File: src/rtl/stream_fetch_pkg.sv
// Shared types and default sizing for the stream_fetch read sequencer.
package stream_fetch_pkg;

   typedef enum logic [1:0] {
      IDLE  = 2'd0,
      ISSUE = 2'd1,
      WAIT  = 2'd2,
      DRAIN = 2'd3
   } state_e;

   localparam int DEF_ADDR_W  = 13;
   localparam int DEF_DATA_W  = 64;
   localparam int DEF_TIMEOUT = 31;

endpackage

File: src/rtl/sync_fifo.sv
// First-word fall-through FIFO; pointers carry one extra wrap bit to tell full from empty.
module sync_fifo #(
   parameter int WIDTH = 64,
   parameter int DEPTH = 4
) (
   input  logic                     clk,
   input  logic                     rst,
   input  logic                     push,
   input  logic [WIDTH-1:0]         push_data,
   input  logic                     pop,
   output logic [WIDTH-1:0]         rd_data,
   output logic                     empty,
   output logic                     full,
   output logic [$clog2(DEPTH):0]   count
);

   localparam int AW = $clog2(DEPTH);

   logic [AW:0]      wr_ptr_q, wr_ptr_d;
   logic [AW:0]      rd_ptr_q, rd_ptr_d;
   logic [WIDTH-1:0] mem_q [DEPTH];
   logic [WIDTH-1:0] mem_d [DEPTH];

   assign empty   = (wr_ptr_q == rd_ptr_q);
   assign full    = (wr_ptr_q[AW] != rd_ptr_q[AW]) && (wr_ptr_q[AW-1:0] == rd_ptr_q[AW-1:0]);
   assign count   = wr_ptr_q - rd_ptr_q;
   assign rd_data = mem_q[rd_ptr_q[AW-1:0]];

   always_comb begin
      wr_ptr_d = wr_ptr_q;
      rd_ptr_d = rd_ptr_q;
      mem_d    = mem_q;
      if (push && !full) begin
         mem_d[wr_ptr_q[AW-1:0]] = push_data;
         wr_ptr_d = wr_ptr_q + (AW+1)'(1);
      end
      if (pop && !empty) begin
         rd_ptr_d = rd_ptr_q + (AW+1)'(1);
      end
   end

   // Storage is cleared on reset so the head word reads 0 when empty.
   always_ff @(posedge clk or negedge rst) begin
      if (!rst) begin
         wr_ptr_q <= '0;
         rd_ptr_q <= '0;
         for (int i = 0; i < DEPTH; i++) mem_q[i] <= '0;
      end else begin
         wr_ptr_q <= wr_ptr_d;
         rd_ptr_q <= rd_ptr_d;
         mem_q    <= mem_d;
      end
   end

endmodule

File: src/rtl/stream_fetch.sv
// Walks a contiguous word range, one outstanding controller request at a time,
// and streams the returned words out through a small FIFO.
module stream_fetch
   import stream_fetch_pkg::*;
#(
   parameter int ADDR_W     = DEF_ADDR_W,
   parameter int DATA_W     = DEF_DATA_W,
   parameter int FIFO_DEPTH = 4,
   parameter int TIMEOUT    = DEF_TIMEOUT
) (
   input  logic              clk,
   input  logic              rst,
   input  logic              start,
   input  logic [ADDR_W-1:0] base_addr,
   input  logic [ADDR_W-1:0] word_count,
   output logic              mem_go,
   output logic [ADDR_W-1:0] mem_addr,
   input  logic              mem_valid,
   input  logic [DATA_W-1:0] mem_data,
   output logic [DATA_W-1:0] out_data,
   output logic              out_valid,
   input  logic              out_ready,
   output logic              busy,
   output logic              done,
   output logic              err
);

   localparam int TW = $clog2(TIMEOUT + 1);

   state_e                     state_q, state_d;
   logic [ADDR_W-1:0]          addr_q, addr_d;
   logic [ADDR_W-1:0]          remaining_q, remaining_d;
   logic [TW-1:0]              tmo_q, tmo_d;
   logic                       err_q, err_d;
   logic                       done_q, done_d;
   logic                       mem_go_q, mem_go_d;
   logic                       busy_q, busy_d;
   logic                       fifo_push, fifo_empty, fifo_full;
   logic [$clog2(FIFO_DEPTH):0] fifo_count;

   always_comb begin
      state_d     = state_q;
      addr_d      = addr_q;
      remaining_d = remaining_q;
      tmo_d       = tmo_q;
      err_d       = err_q;
      done_d      = 1'b0;
      mem_go_d    = 1'b0;
      fifo_push   = 1'b0;
      case (state_q)
         IDLE: begin
            if (start) begin
               if (word_count != '0) begin
                  addr_d      = base_addr;
                  remaining_d = word_count;
                  err_d       = 1'b0;
                  tmo_d       = '0;
                  state_d     = ISSUE;
               end else begin
                  done_d = 1'b1;
               end
            end
         end
         ISSUE: begin
            // Only request when the returned word is guaranteed a FIFO slot.
            if (!fifo_full) begin
               mem_go_d = 1'b1;
               tmo_d    = '0;
               state_d  = WAIT;
            end
         end
         WAIT: begin
            if (mem_valid) begin
               fifo_push   = 1'b1;
               addr_d      = addr_q + ADDR_W'(1);
               remaining_d = remaining_q - ADDR_W'(1);
               state_d     = (remaining_q == ADDR_W'(1)) ? DRAIN : ISSUE;
            end else if (tmo_q == TW'(TIMEOUT - 1)) begin
               err_d   = 1'b1;
               state_d = DRAIN;
            end else begin
               tmo_d = tmo_q + TW'(1);
            end
         end
         DRAIN: begin
            if (fifo_count == '0) begin
               done_d  = 1'b1;
               state_d = IDLE;
            end
         end
         default: state_d = IDLE;
      endcase
      busy_d = (state_d != IDLE);
   end

   always_ff @(posedge clk or negedge rst) begin
      if (!rst) begin
         state_q     <= IDLE;
         addr_q      <= '0;
         remaining_q <= '0;
         tmo_q       <= '0;
         err_q       <= 1'b0;
         done_q      <= 1'b0;
         mem_go_q    <= 1'b0;
         busy_q      <= 1'b0;
      end else begin
         state_q     <= state_d;
         addr_q      <= addr_d;
         remaining_q <= remaining_d;
         tmo_q       <= tmo_d;
         err_q       <= err_d;
         done_q      <= done_d;
         mem_go_q    <= mem_go_d;
         busy_q      <= busy_d;
      end
   end

   sync_fifo #(
      .WIDTH (DATA_W),
      .DEPTH (FIFO_DEPTH)
   ) u_fifo (
      .clk       (clk),
      .rst       (rst),
      .push      (fifo_push),
      .push_data (mem_data),
      .pop       (out_ready),
      .rd_data   (out_data),
      .empty     (fifo_empty),
      .full      (fifo_full),
      .count     (fifo_count)
   );

   assign out_valid = !fifo_empty;
   assign mem_go    = mem_go_q;
   assign mem_addr  = addr_q;
   assign busy      = busy_q;
   assign done      = done_q;
   assign err       = err_q;

endmodule

File: config.mk
export PLATFORM = asap7
export DESIGN_NAME = stream_fetch
export DESIGN_NICKNAME = d
export VERILOG_FILES = /design/src/rtl/stream_fetch_pkg.sv /design/src/rtl/sync_fifo.sv /design/src/rtl/stream_fetch.sv
export SDC_FILE = /design/constraint.sdc
export NUM_CORES = 1
export LEC_CHECK = 0
export ABC_AREA = 1
export BUFFER_PORTS_ARGS = -buffer_cell BUFx2_ASAP7_75t_R
export CORE_MARGIN = 1.5
export CORE_UTILIZATION = 65
export CORNER = TC
export CTS_CLUSTER_DIAMETER = 20
export DETAILED_ROUTE_END_ITERATION = 8
export PLACE_DENSITY = 0.88
export SLEW_MARGIN = 10
export SYNTH_ARGS = -nofsm -noshare
export SYNTH_HDL_FRONTEND = slang
export SYNTH_SLANG_ARGS = --single-unit
export TNS_END_PERCENT = 100
File: constraint.sdc
# times in ps, capacitances in fF
create_clock -name clk -period 796 [get_ports clk]
set_input_delay 119.4 -clock clk [delete_from_list [all_inputs] [get_ports clk]]
set_output_delay 119.4 -clock clk [all_outputs]
set_load 1 [all_outputs]
==> impl_results.md, run 1 <==
* Synth top area share at 46.8%
* Sw Ratio at 39.3%
* Post-route cell area at 273 µm²
* Clock skew at roughly 7.4 ps
* Global-route wire length before repair at roughly 7500 µm
* Placed instance count at 2,272
* Vias in the first global route at 15,000
* Max Used Layer: M5
* Combinational Power Share at 51.5%
* Pleak at ~170 nW
* Worst path slowest cell: NOR2x1
* DRC viols at 0
* Placed inst area at 264 µm²
* Num CTS Buffers at 37
* Critical path arrival at 530 ps
* Period utilization at 81.5%
* Sequential area share after synthesis at between 40% and 50%
* CP startpoint kind: flip-flop
* Syn avg cell area at between 0.1 and 0.15 µm²
* Clock share of power at 15.2%
* Antenna Violating Nets Remaining at 0
* Delay-heaviest family, CP: simple AND/OR/NAND/NOR gates
* Starting Density at about two thirds
* PortBufs at between 150 and 200
* DR WL M3 at 2300 µm
* Final wirelength at 4550 µm
* # setup viols final at 0
* DR iter-0 viols at 311
* DR WL/cell at about 1.9 µm
* CP bufs+invs at 2
* Sequential Power Share at 33.3%
* Die height at 22.3 µm
* Final Critical Period at 649 ps
* HP Class: in -> async
* Async set-reset flop share out of synthesis at 100%
* Core area at 370 µm²
* Slew headroom at -83.8%
* Ys flop type: DFFASRHQNx1
* Die footprint at between 400 and 500 µm²
* Status: complete, but fails checks
* CTS Buffer Depth at 3
* M4 wire length at 517 µm
* Setup Fix Bufs, Post-CTS at 0
* Violated checks: max-slew violations
* Cell Chain, Critical Path: NOR2x1, BUFx3, AO221x1, BUFx2
* Post-cts resize count at 0
* Psw at 933 µW
* Reg clk slew, reported paths at 15 ps
* Worst-Skew Late Latency at about 96 ps
* # hold bufs at CTS at 0
* CP Data Required Time at 677 ps
* # nets final at about 2,300
* Register Area at 113 µm²
* Largest cells by area after synthesis: DFFASRHQNx1, OAI21x1, NAND2x1, INVx1, OA21x2
* Setup repair after global routing missed its margin: no
* Final hold viol count at 0
* H-Tree Depth at 2
* VDD IR max at 0.00280 V
* Routability cong. at 0.556
* Chip Width at 22.3 µm
* Slew Viols, Final at between 100 and 150
* Most common cell in the synthesized netlist: INVx1
* Synth top cells by count: INVx1, NAND2x1, OAI21x1, DFFASRHQNx1, OA21x2
* Synth Instances at between 1,500 and 2,000
* Yosys cell types at 30
* TritonCTS clock tree: built
* Yosys reg bits at ~300
* Fillers at between 1,500 and 2,000
* R2R setup slack at around 270 ps
* CTS sink count at about 300
* Detailed Routing Iterations Pass 1 at 4
* Max Cap Viol at 0
* Area grow syn2layout at 12.8%
* Yosys warns at 1
* GRT Util Overall at between 10% and 20%
* Fmax at 1540 MHz
* M2 wire length at 1610 µm
* Clk root buf: BUFx4
* Post-Syn Area at approximately 240 µm²
* Top Ports at 177
* Vias per cell at 6.93
* Internal power at around 1.4 mW
* Critical path peak fanout at 37
* Multi-input logic area at roughly 100 µm²
* Cell Pwr Density at 8680 mW/mm²
* Routed via count at roughly 16,000
* Setup CP Type: reg -> out
* CP max stage delay at roughly 150 ps
* Row count at 71
* Biggest area consumer among synthesized cells: DFFASRHQNx1
* Post-DP HPWL at between 3000 and 4000 µm
* Final global-route overflow total at 0
* Largest net degree at the start of global routing at 145
* Setup tns final at 0 ps
* Crit end category: output port
* # diodes at 0
* Share of layout cells above drive strength 1 at 20.3%
* Worst-margin pin slew at 588 ps
* Post-Layout Cell Count at 2,332
power by group through the flow:
stage,registers (mW),clock network [mW],logic (mW)
global placement,0.795,0,1.21
detailed placement,0.799,0,1.22
global route,0.799,0.377,1.29
finish,0.789,0.361,1.22
CTS,0.790,0.363,1.23
floorplan,0.779,0,1.03
final timing paths:
check | start | to | depth (start not counted)
max in group asynchronous | rst | u_fifo.mem_q[171] | 2
hold reg to reg | err | err | 1
hold / removal | rst | remaining_q[3] | 1
min in group clk | word_count[11] | remaining_q[11] | 3
setup reg to reg | u_fifo.rd_ptr_q[0] | u_fifo.mem_q[171] | 9
setup / recovery | u_fifo.rd_ptr_q[1] | out_data[34] | 4
cells in the final DEF (no fill, tap or decap), drive strengths merged:
master     count
INV          375
NAND2        311
OAI21        302
DFFASRHQN    299
TIEHI        299
BUF          253
OA21         145
AO221         64
NOR2          43
XOR2          24
AOI21         23
AND2          14
AND3          12
AO21          11
NOR3           4
OAI22          3
OR3            3
NAND3          2
AO32           1
AND4           1
XNOR2          1
worst register-to-register path, stage by stage (launching register included):
cell and delay, ps:
DFFASRHQNx1 126, XOR2x1 53, NOR2x1 29, NAND2x2 21
NAND2x2 20, NOR2x2 20, NAND2x1 112, BUFx6f 71
NAND2x1 39, OAI21x1 11
cell families (layout without fill, tap and decap cells):
group | after synthesis | count (layout) | share of synthesized area [%]
XOR/XNOR | 25 | 25 | 1.67
buffers and inverters | 476 | 628 | 10.9
flip-flops | 299 | 299 | 46.8
AO/OA/AOI/OAI | 549 | 549 | 26.2
AND/OR/NAND/NOR | 390 | 390 | 14.4
other | 1 | 299 | 0.0180
layer usage:
metal  vias up  GRT usage, %
M2        9007          26.4
M3         991          22.8
M7           -             0
M4         142          2.60
M1        6023             -
M6           0             0
M5           0          2.08
registers in the layout, summed over array words and instances (netlist names):
register / count
busy: 1
done: 1
err: 1
mem_addr: 13
mem_go: 1
remaining_q: 13
state_q: 2
tmo_q: 5
u_fifo.mem_q: 256
u_fifo.rd_ptr_q: 3
u_fifo.wr_ptr_q: 3
metrics by stage:
| step | hold slack [ps] | setup WS, ps | power, mW | util [%] |
|---|---|---|---|---|
| floorplan | 54.0 | 460 | 1.81 | - |
| global placement | 55.6 | 268 | 2.00 | 71.6 |
| detailed placement | 56.6 | 258 | 2.02 | 71.6 |
| CTS | 46.5 | 152 | 2.38 | 74.0 |
| global route | 42.4 | 128 | 2.47 | 74.0 |
| finish | 26.8 | 147 | 2.37 | 74.0 |
cell type report:
type,count,share of cell area [%]
Tie cell,299,4.78
Tap cell,142,1.51
Sequential cell,299,41.5
Clock inverter,1,0.0267
Clock buffer,59,3.25
Timing Repair Buffer,194,5.46
Inverter,374,6.00
Multi-Input combinational cell,964,37.5
(Power assumes the default switching activity.)
==> run 2: changes to the inputs <==
--- a/config.mk
+++ b/config.mk
@@ -5,14 +5,14 @@
 export SDC_FILE = /design/constraint.sdc
 export NUM_CORES = 1
 export LEC_CHECK = 0
-export ABC_AREA = 1
+export ABC_AREA = 0
 export BUFFER_PORTS_ARGS = -buffer_cell BUFx2_ASAP7_75t_R
 export CORE_MARGIN = 1.5
-export CORE_UTILIZATION = 65
+export CORE_UTILIZATION = 60
 export CORNER = TC
 export CTS_CLUSTER_DIAMETER = 20
 export DETAILED_ROUTE_END_ITERATION = 8
-export PLACE_DENSITY = 0.88
+export PLACE_DENSITY = 0.82
 export SLEW_MARGIN = 10
 export SYNTH_ARGS = -nofsm -noshare
 export SYNTH_HDL_FRONTEND = slang
==> constraint.sdc (replaced) <==
# times in ps, capacitances in fF
create_clock -name clk -period 660 [get_ports clk]
set_input_delay 99 -clock clk [delete_from_list [all_inputs] [get_ports clk]]
set_output_delay 99 -clock clk [all_outputs]
set_load 1 [all_outputs]
==> run 2 against run 1 <==
Against the previous run:
- the run now ends clean
- non-clock buffer count down 4
- flip-flop and latch count did not move
- clock skew shrank 0.12 ps
- core utilization shrank 5.8 points
==> impl_results.md, run 2 <==
* Yosys cell types at 37 (+23%)
* Chip Width at 22.7 µm (+2.0%)
* Fillers at 1,990 (+6.8%)
* Compound-Gate Fraction of Synth Area at 24.8% (-1.4 points)
* Critical path peak fanout at 87 (+140%)
* Antenna Violating Nets Remaining at 0 (unchanged)
* HP Class: in -> async
* Final wirelength at 4730 µm (+4.1%)
* Most common cell in the synthesized netlist: DFFASRHQNx1
* Die footprint at 517 µm² (+4.0%)
* Max Cap Viol at 0 (unchanged)
* Yosys warns at 1 (unchanged)
* Cell Pwr Density at 12,000 mW/mm² (+39%)
* Yosys reg bits at 299 (unchanged)
* Synth top area share at 48.4% (+1.7 points)
* Setup CP Type: reg -> out
* Post-synthesis adder-cell area fraction at 0% (unchanged)
* Period utilization at 82.5%
* Async set-reset flop share out of synthesis at 100% (unchanged)
* DR WL M3 at 2270 µm (-1.3%)
* M2 wire length at 1630 µm (+1.6%)
* PortBufs at 176 (unchanged)
* Largest cells by area after synthesis: DFFASRHQNx1, AO21x1, NOR2x1, NAND2x1, OAI21x1
* Final global-route overflow total at 0 (unchanged)
* CP startpoint kind: flip-flop
* TritonCTS clock tree: built
* Detailed Routing Iterations Pass 1 at 4 (unchanged)
* CTS sink count at 299 (unchanged)
* Status: finished clean
* Area grow syn2layout at 11.7%
* M4 wire length at 658 µm (+27%)
* Worst-margin pin slew at 270 ps (-318 ps)
* Top Ports at 177 (unchanged)
* Setup repair after global routing missed its margin: no
* Top reg by flops: u_fifo.mem_q
* DR WL/cell at 2.20 µm (+13%)
* H-Tree Depth at 2 (unchanged)
* Post-Syn Area at 234 µm² (-3.4%)
* Fmax at 1840 MHz
* Worst-Skew Late Latency at 99 ps (+2 ps)
* Clk root buf: BUFx4
* Post-synthesis simple-gate area fraction at 17.9% (+3.5 points)
* # setup viols final at 0 (unchanged)
* Post-place setup slack at 182 ps (-76.1 ps)
* Biggest area consumer among synthesized cells: DFFASRHQNx1
* Global-route wire length before repair at 7570 µm (+1.6%)
* Pleak at 159 nW (-5.4%)
* Row count at 72 (+1.4%)
* Core area at 383 µm² (+3.7%)
* # hold bufs at CTS at 0 (unchanged)
* Final hold slack at 6.43 ps (-20.4 ps)
* VDD IR max at 0.00472 V (+69%)
* Reg clk slew, reported paths at 15 ps (about the same)
* Xor/xnor share of the synthesized area at 0.561% (-1.1 points)
* GRT Util Overall at 11.0% (about the same)
* Ys flop type: DFFASRHQNx1
* Die height at 22.7 µm (+2.0%)
* Most frequent cells in the layout: DFFASRHQNx1, TIEHIx1, AO21x1, NOR2x1, BUFx2
* Main combinational cell family by area after synthesis: compound AO/OA/AOI/OAI gates
* Final Critical Period at 544 ps
* # diodes at 0 (unchanged)
* Post-Layout Cell Count at 2,152 (-7.7%)
* Setup tns final at 0 ps (unchanged)
* Setup WS post-layout at 116 ps (-31.3 ps)
* Num CTS Buffers at 37 (unchanged)
* Post-cts resize count at 0 (unchanged)
* Largest net degree at the start of global routing at 122 (-16%)
* CTS Buffer Depth at 3 (unchanged)
* Max FFs per register at 256 (unchanged)
* Synth top cells by count: DFFASRHQNx1, AO21x1, NOR2x1, NAND2x1, INVx1
* Final hold viol count at 0 (unchanged)
* Sequential area share after synthesis at 48.4% (+1.7 points)
* DRC viols at 0 (unchanged)
* Syn avg cell area at 0.149 µm² (+6.7%)
* # nets final at 2,076 (-8.3%)
* Critical path arrival at 445 ps (-84 ps)
* Setup Fix Bufs, Post-CTS at 0 (unchanged)
* Slew Viols, Final at 0 (-100%)
* Vias in the first global route at 14,900 (-0.89%)
* Post-DP HPWL at 2930 µm (-4.1%)
* Vias per cell at 7.45 (+7.5%)
* Routed via count at 16,000 (-0.77%)
* Synth Instances at 1,575 (-9.5%)
* Clock skew at 7.25 ps (-0.121 ps)
* Routability cong. at 0.560 (+0.68%)
* Crit end category: output port
* Starting Density at 61.1% (-4.5 points)
* Slew headroom at 15.6% (+99 points)
* Placed instance count at 2,086 (-8.2%)
* DR iter-0 viols at 413 (+33%)
* Share of layout cells above drive strength 1 at 26.8% (+6.5 points)
* CP Data Required Time at 561 ps (-116 ps)
[run 2: area by class of cell]
| cell class | count | area, µm² | area share [%] |
|---|---|---|---|
| Inverter | 121 | 5.34 | 2.04 |
| Sequential cell | 299 | 113 | 43.4 |
| Clock buffer | 65 | 9.40 | 3.60 |
| Timing Repair Buffer | 190 | 14.7 | 5.62 |
| Tie cell | 299 | 13.1 | 5.00 |
| Clock inverter | 1 | 0.0729 | 0.0279 |
| Tap cell | 144 | 4.20 | 1.61 |
| Multi-Input combinational cell | 1033 | 101 | 38.7 |
[run 2: per-layer routing]
layer | vias up | GRT usage, % | share of wire [%]
M3 | 1273 | 21.8 | 48
M7 | - | 0 | 0
M4 | 155 | 3.36 | 14
M1 | 5840 | - | -
M5 | 0 | 2.86 | 3.6
M6 | 0 | 0 | 0
M2 | 8770 | 26.2 | 34
[run 2: worst max-delay path, cell delays in order, from the launching register on]
cell and delay (ps):
DFFASRHQNx1 81, BUFx3 104, OR2x2 55, OAI21x1 12, AO21x1 28, BUFx2 23
[run 2: power breakdown]
part	switching [mW]	internal (mW)	total, mW
logic	0.707	0.810	1.52
clock network	0.186	0.262	0.449
registers	0.237	0.942	1.18
total	1.13	2.01	3.15
[run 2: kinds of logic after synthesis]
group           Yosys count
flops                   299
simple gates            470
buf+inv                 242
other cells               1
xor+xnor                  8
compound gates          555
[run 2: path summary, 6_finish.rpt]
check	slack, ps	cells past startpoint	to	from
max	116	5	out_data[29]	u_fifo.rd_ptr_q[1]
max in group asynchronous	459	2	u_fifo.mem_q[66]	rst
min	6	1	u_fifo.mem_q[80]	rst
min reg2reg	62	1	remaining_q[12]	remaining_q[12]
max reg2reg	165	6	u_fifo.mem_q[88]	state_q[1]
min in group clk	23	3	u_fifo.rd_ptr_q[0]	out_ready
[run 2: per-stage QoR]
| step | util (%) | power (mW) | area [µm²] |
|---|---|---|---|
| after detailed placement | 65.7 | 2.70 | 252 |
| after global placement | 65.7 | 2.68 | 252 |
| final | 68.2 | 3.15 | 261 |
| after floorplan | - | 2.46 | 247 |
| after global routing | 68.2 | 3.27 | 261 |
| after CTS | 68.2 | 3.15 | 261 |
==> run 3: changes to the inputs <==
==> constraint.sdc (replaced) <==
# times in ps, capacitances in fF
create_clock -name clk -period 530 [get_ports clk]
set_input_delay 79.5 -clock clk [delete_from_list [all_inputs] [get_ports clk]]
set_output_delay 79.5 -clock clk [all_outputs]
set_load 1 [all_outputs]
==> run 3 against run 2 <==
Against the previous run:
- clock power grew 19%
- register-to-register slack got worse by 110 ps
- routed wire length increased by 0.80%
- largest power group unchanged
- via count grew 1.3%
- core utilization is 0.87 points higher
==> impl_results.md, run 3 (synthesized netlist as in run 2, its figures left out) <==
* Status: finished clean
* # diodes at 0 (unchanged)
* Die footprint at 517 µm² (unchanged)
* Crit end category: output port
* Global-route wire length before repair at 7530 µm (-0.48%)
* Final wirelength at 4770 µm (+0.80%)
* Slew Viols, Final at 0 (unchanged)
* Most frequent cells in the layout: DFFASRHQNx1, TIEHIx1, BUFx2, AO21x1, NOR2x1
* Fillers at 1,977 (-0.65%)
* Clk root buf: BUFx4
* Critical path arrival at 433 ps (-12 ps)
* Routability cong. at 0.562 (+0.30%)
* Post-route cell area at 265 µm² (+1.3%)
* Largest net degree at the start of global routing at 121 (-0.82%)
* Cell Pwr Density at 14,700 mW/mm² (+23%)
* Register Area at 113 µm² (unchanged)
* Worst r2r src: state_q[1]
* Share of layout cells above drive strength 1 at 28.3% (+1.4 points)
* CTS sink count at 299 (unchanged)
* Top Ports at 177 (unchanged)
* WHS Endpoint: u_fifo.mem_q[165]
* DR WL/cell at 2.18 µm (-1.0%)
* Reg-to-reg endpoint: u_fifo.mem_q[97]
* Slew headroom at 12.6% (-3.0 points)
* Multi-input logic area at 101 µm² (unchanged)
* H-Tree Depth at 2 (unchanged)
* Fmax at 1950 MHz
* Chip Width at 22.7 µm (unchanged)
* Finished Core Util at 69.1% (+0.87 points)
* Setup WS post-layout at 17.3 ps (-98.3 ps)
* Final hold viol count at 0 (unchanged)
* Starting Density at 61.1% (unchanged)
* Top reg by flops: u_fifo.mem_q
* Pleak at 163 nW (+2.5%)
* Antenna Violating Nets Remaining at 0 (unchanged)
* Vias per cell at 7.41 (-0.51%)
* M2 wire length at 1620 µm (-0.43%)
* Worst-margin pin slew at 280 ps (+9.53 ps)
* Core area at 383 µm² (unchanged)
* Post-DP HPWL at 2970 µm (+1.2%)
* Vias in the first global route at 14,800 (-0.56%)
* Post-cts resize count at 0 (unchanged)
* PortBufs at 176 (unchanged)
* Hold wc startpoint: mem_data[37]
* Reg clk slew, reported paths at 15 ps (about the same)
* GRT Util Overall at 11.0% (-0.032 points)
* TritonCTS clock tree: built
* Post-place setup slack at 92.6 ps (-89.5 ps)
* Num CTS Buffers at 37 (unchanged)
* Max FFs per register at 256 (unchanged)
* Final hold slack at 7.49 ps (+1.06 ps)
* Final Critical Period at approximately 510 ps
* VDD IR max at 0.00524 V (+11%)
* DR iter-0 viols at 471 (+14%)
* Setup tns final at 0 ps (unchanged)
* Critical path peak fanout at 74 (-15%)
* # nets final at 2,121 (+2.2%)
* Setup repair after global routing missed its margin: no
* CP Data Required Time at 451 ps (-111 ps)
* Worst setup path start: u_fifo.rd_ptr_q[1]
* Final global-route overflow total at 0 (unchanged)
* Period utilization at 96.7%
* DRC viols at 0 (unchanged)
* DR WL M3 at 2390 µm (+5.4%)
* Setup Fix Bufs, Post-CTS at 0 (unchanged)
* Worst-Skew Late Latency at 98 ps (about the same)
* Setup CP Type: reg -> out
* R2R setup slack at 53 ps (-112 ps)
* Max Cap Viol at 0 (unchanged)
* CTS Buffer Depth at 3 (unchanged)
* Area grow syn2layout at 13.1%
* Clock skew at 6.70 ps (-0.546 ps)
* CP startpoint kind: flip-flop
* Row count at 72 (unchanged)
* Placed inst area at 253 µm² (+0.25%)
* Die height at 22.7 µm (unchanged)
* R2r worst-path depth at 6 (unchanged)
* Detailed Routing Iterations Pass 1 at 4 (unchanged)
* # setup viols final at 0 (unchanged)
* Routed via count at 16,300 (+1.3%)
* Hold Path Cell Cnt at 2
* M4 wire length at 595 µm (-9.6%)
* HP Class: in -> reg
run 3: cell types whose count changed in the layout (fill, tap and decap cells not counted), sizes merged:
| cell | delta |
|---|---|
| BUF | +40 |
run 3: where the power goes:
part | switching [mW] | leakage [nW] | total, mW | internal (mW)
Clock | 0.231 | 11.5 | 0.535 | 0.304
Sequential | 0.294 | 54.0 | 1.47 | 1.17
Combinational | 0.885 | 98.0 | 1.90 | 1.02
Total | 1.41 | 163 | 3.90 | 2.49
run 3: worst max path at each step:
| stage | slack, ps | to |
|---|---|---|
| global route | 9 | out_data[19] |
| floorplan | 213 | out_data[53] |
| global placement | 102 | u_fifo.mem_q[158] |
| detailed placement | 93 | u_fifo.mem_q[157] |
| CTS | 34 | out_data[3] |
| finish | 17 | out_data[16] |
run 3: final cells by class:
cell class	instances	area share, %
clock inverters	1	0.0275
flip-flops and latches	299	42.8
inverters	121	2.02
well taps	144	1.59
multi-input cells	1033	38.3
repair buffers	235	7.06
tie cells	299	4.94
clock buffers	60	3.30
run 3: timing repair:
action / in CTS / in global routing
endpoints found under the hold margin: 44 / 60
endpoints found under the setup margin: 0 / 0
hold buffers: 4 / 36
run 3: through the flow:
| step | power [mW] | instances |
|---|---|---|
| global route | 4.05 | 2192 |
| global placement | 3.34 | 2090 |
| CTS | 3.90 | 2155 |
| finish | 3.90 | 2192 |
| detailed placement | 3.37 | 2090 |
| floorplan | 3.06 | 1873 |
run 3: routing by layer:
metal,GRT usage [%],vias up,part of all wire [%]
M7,0,-,0
M3,22.4,1192,50
M6,0,0,0
M2,25.6,8969,34
M5,2.73,0,3.3
M4,3.19,165,12
M1,-,5926,-
run 3: critical path: stages (launching register included):
cell and delay, ps:
DFFASRHQNx1 81, BUFx3 79, OR2x2 56, OAI21x1 12, AO21x1 24, BUFx2 21
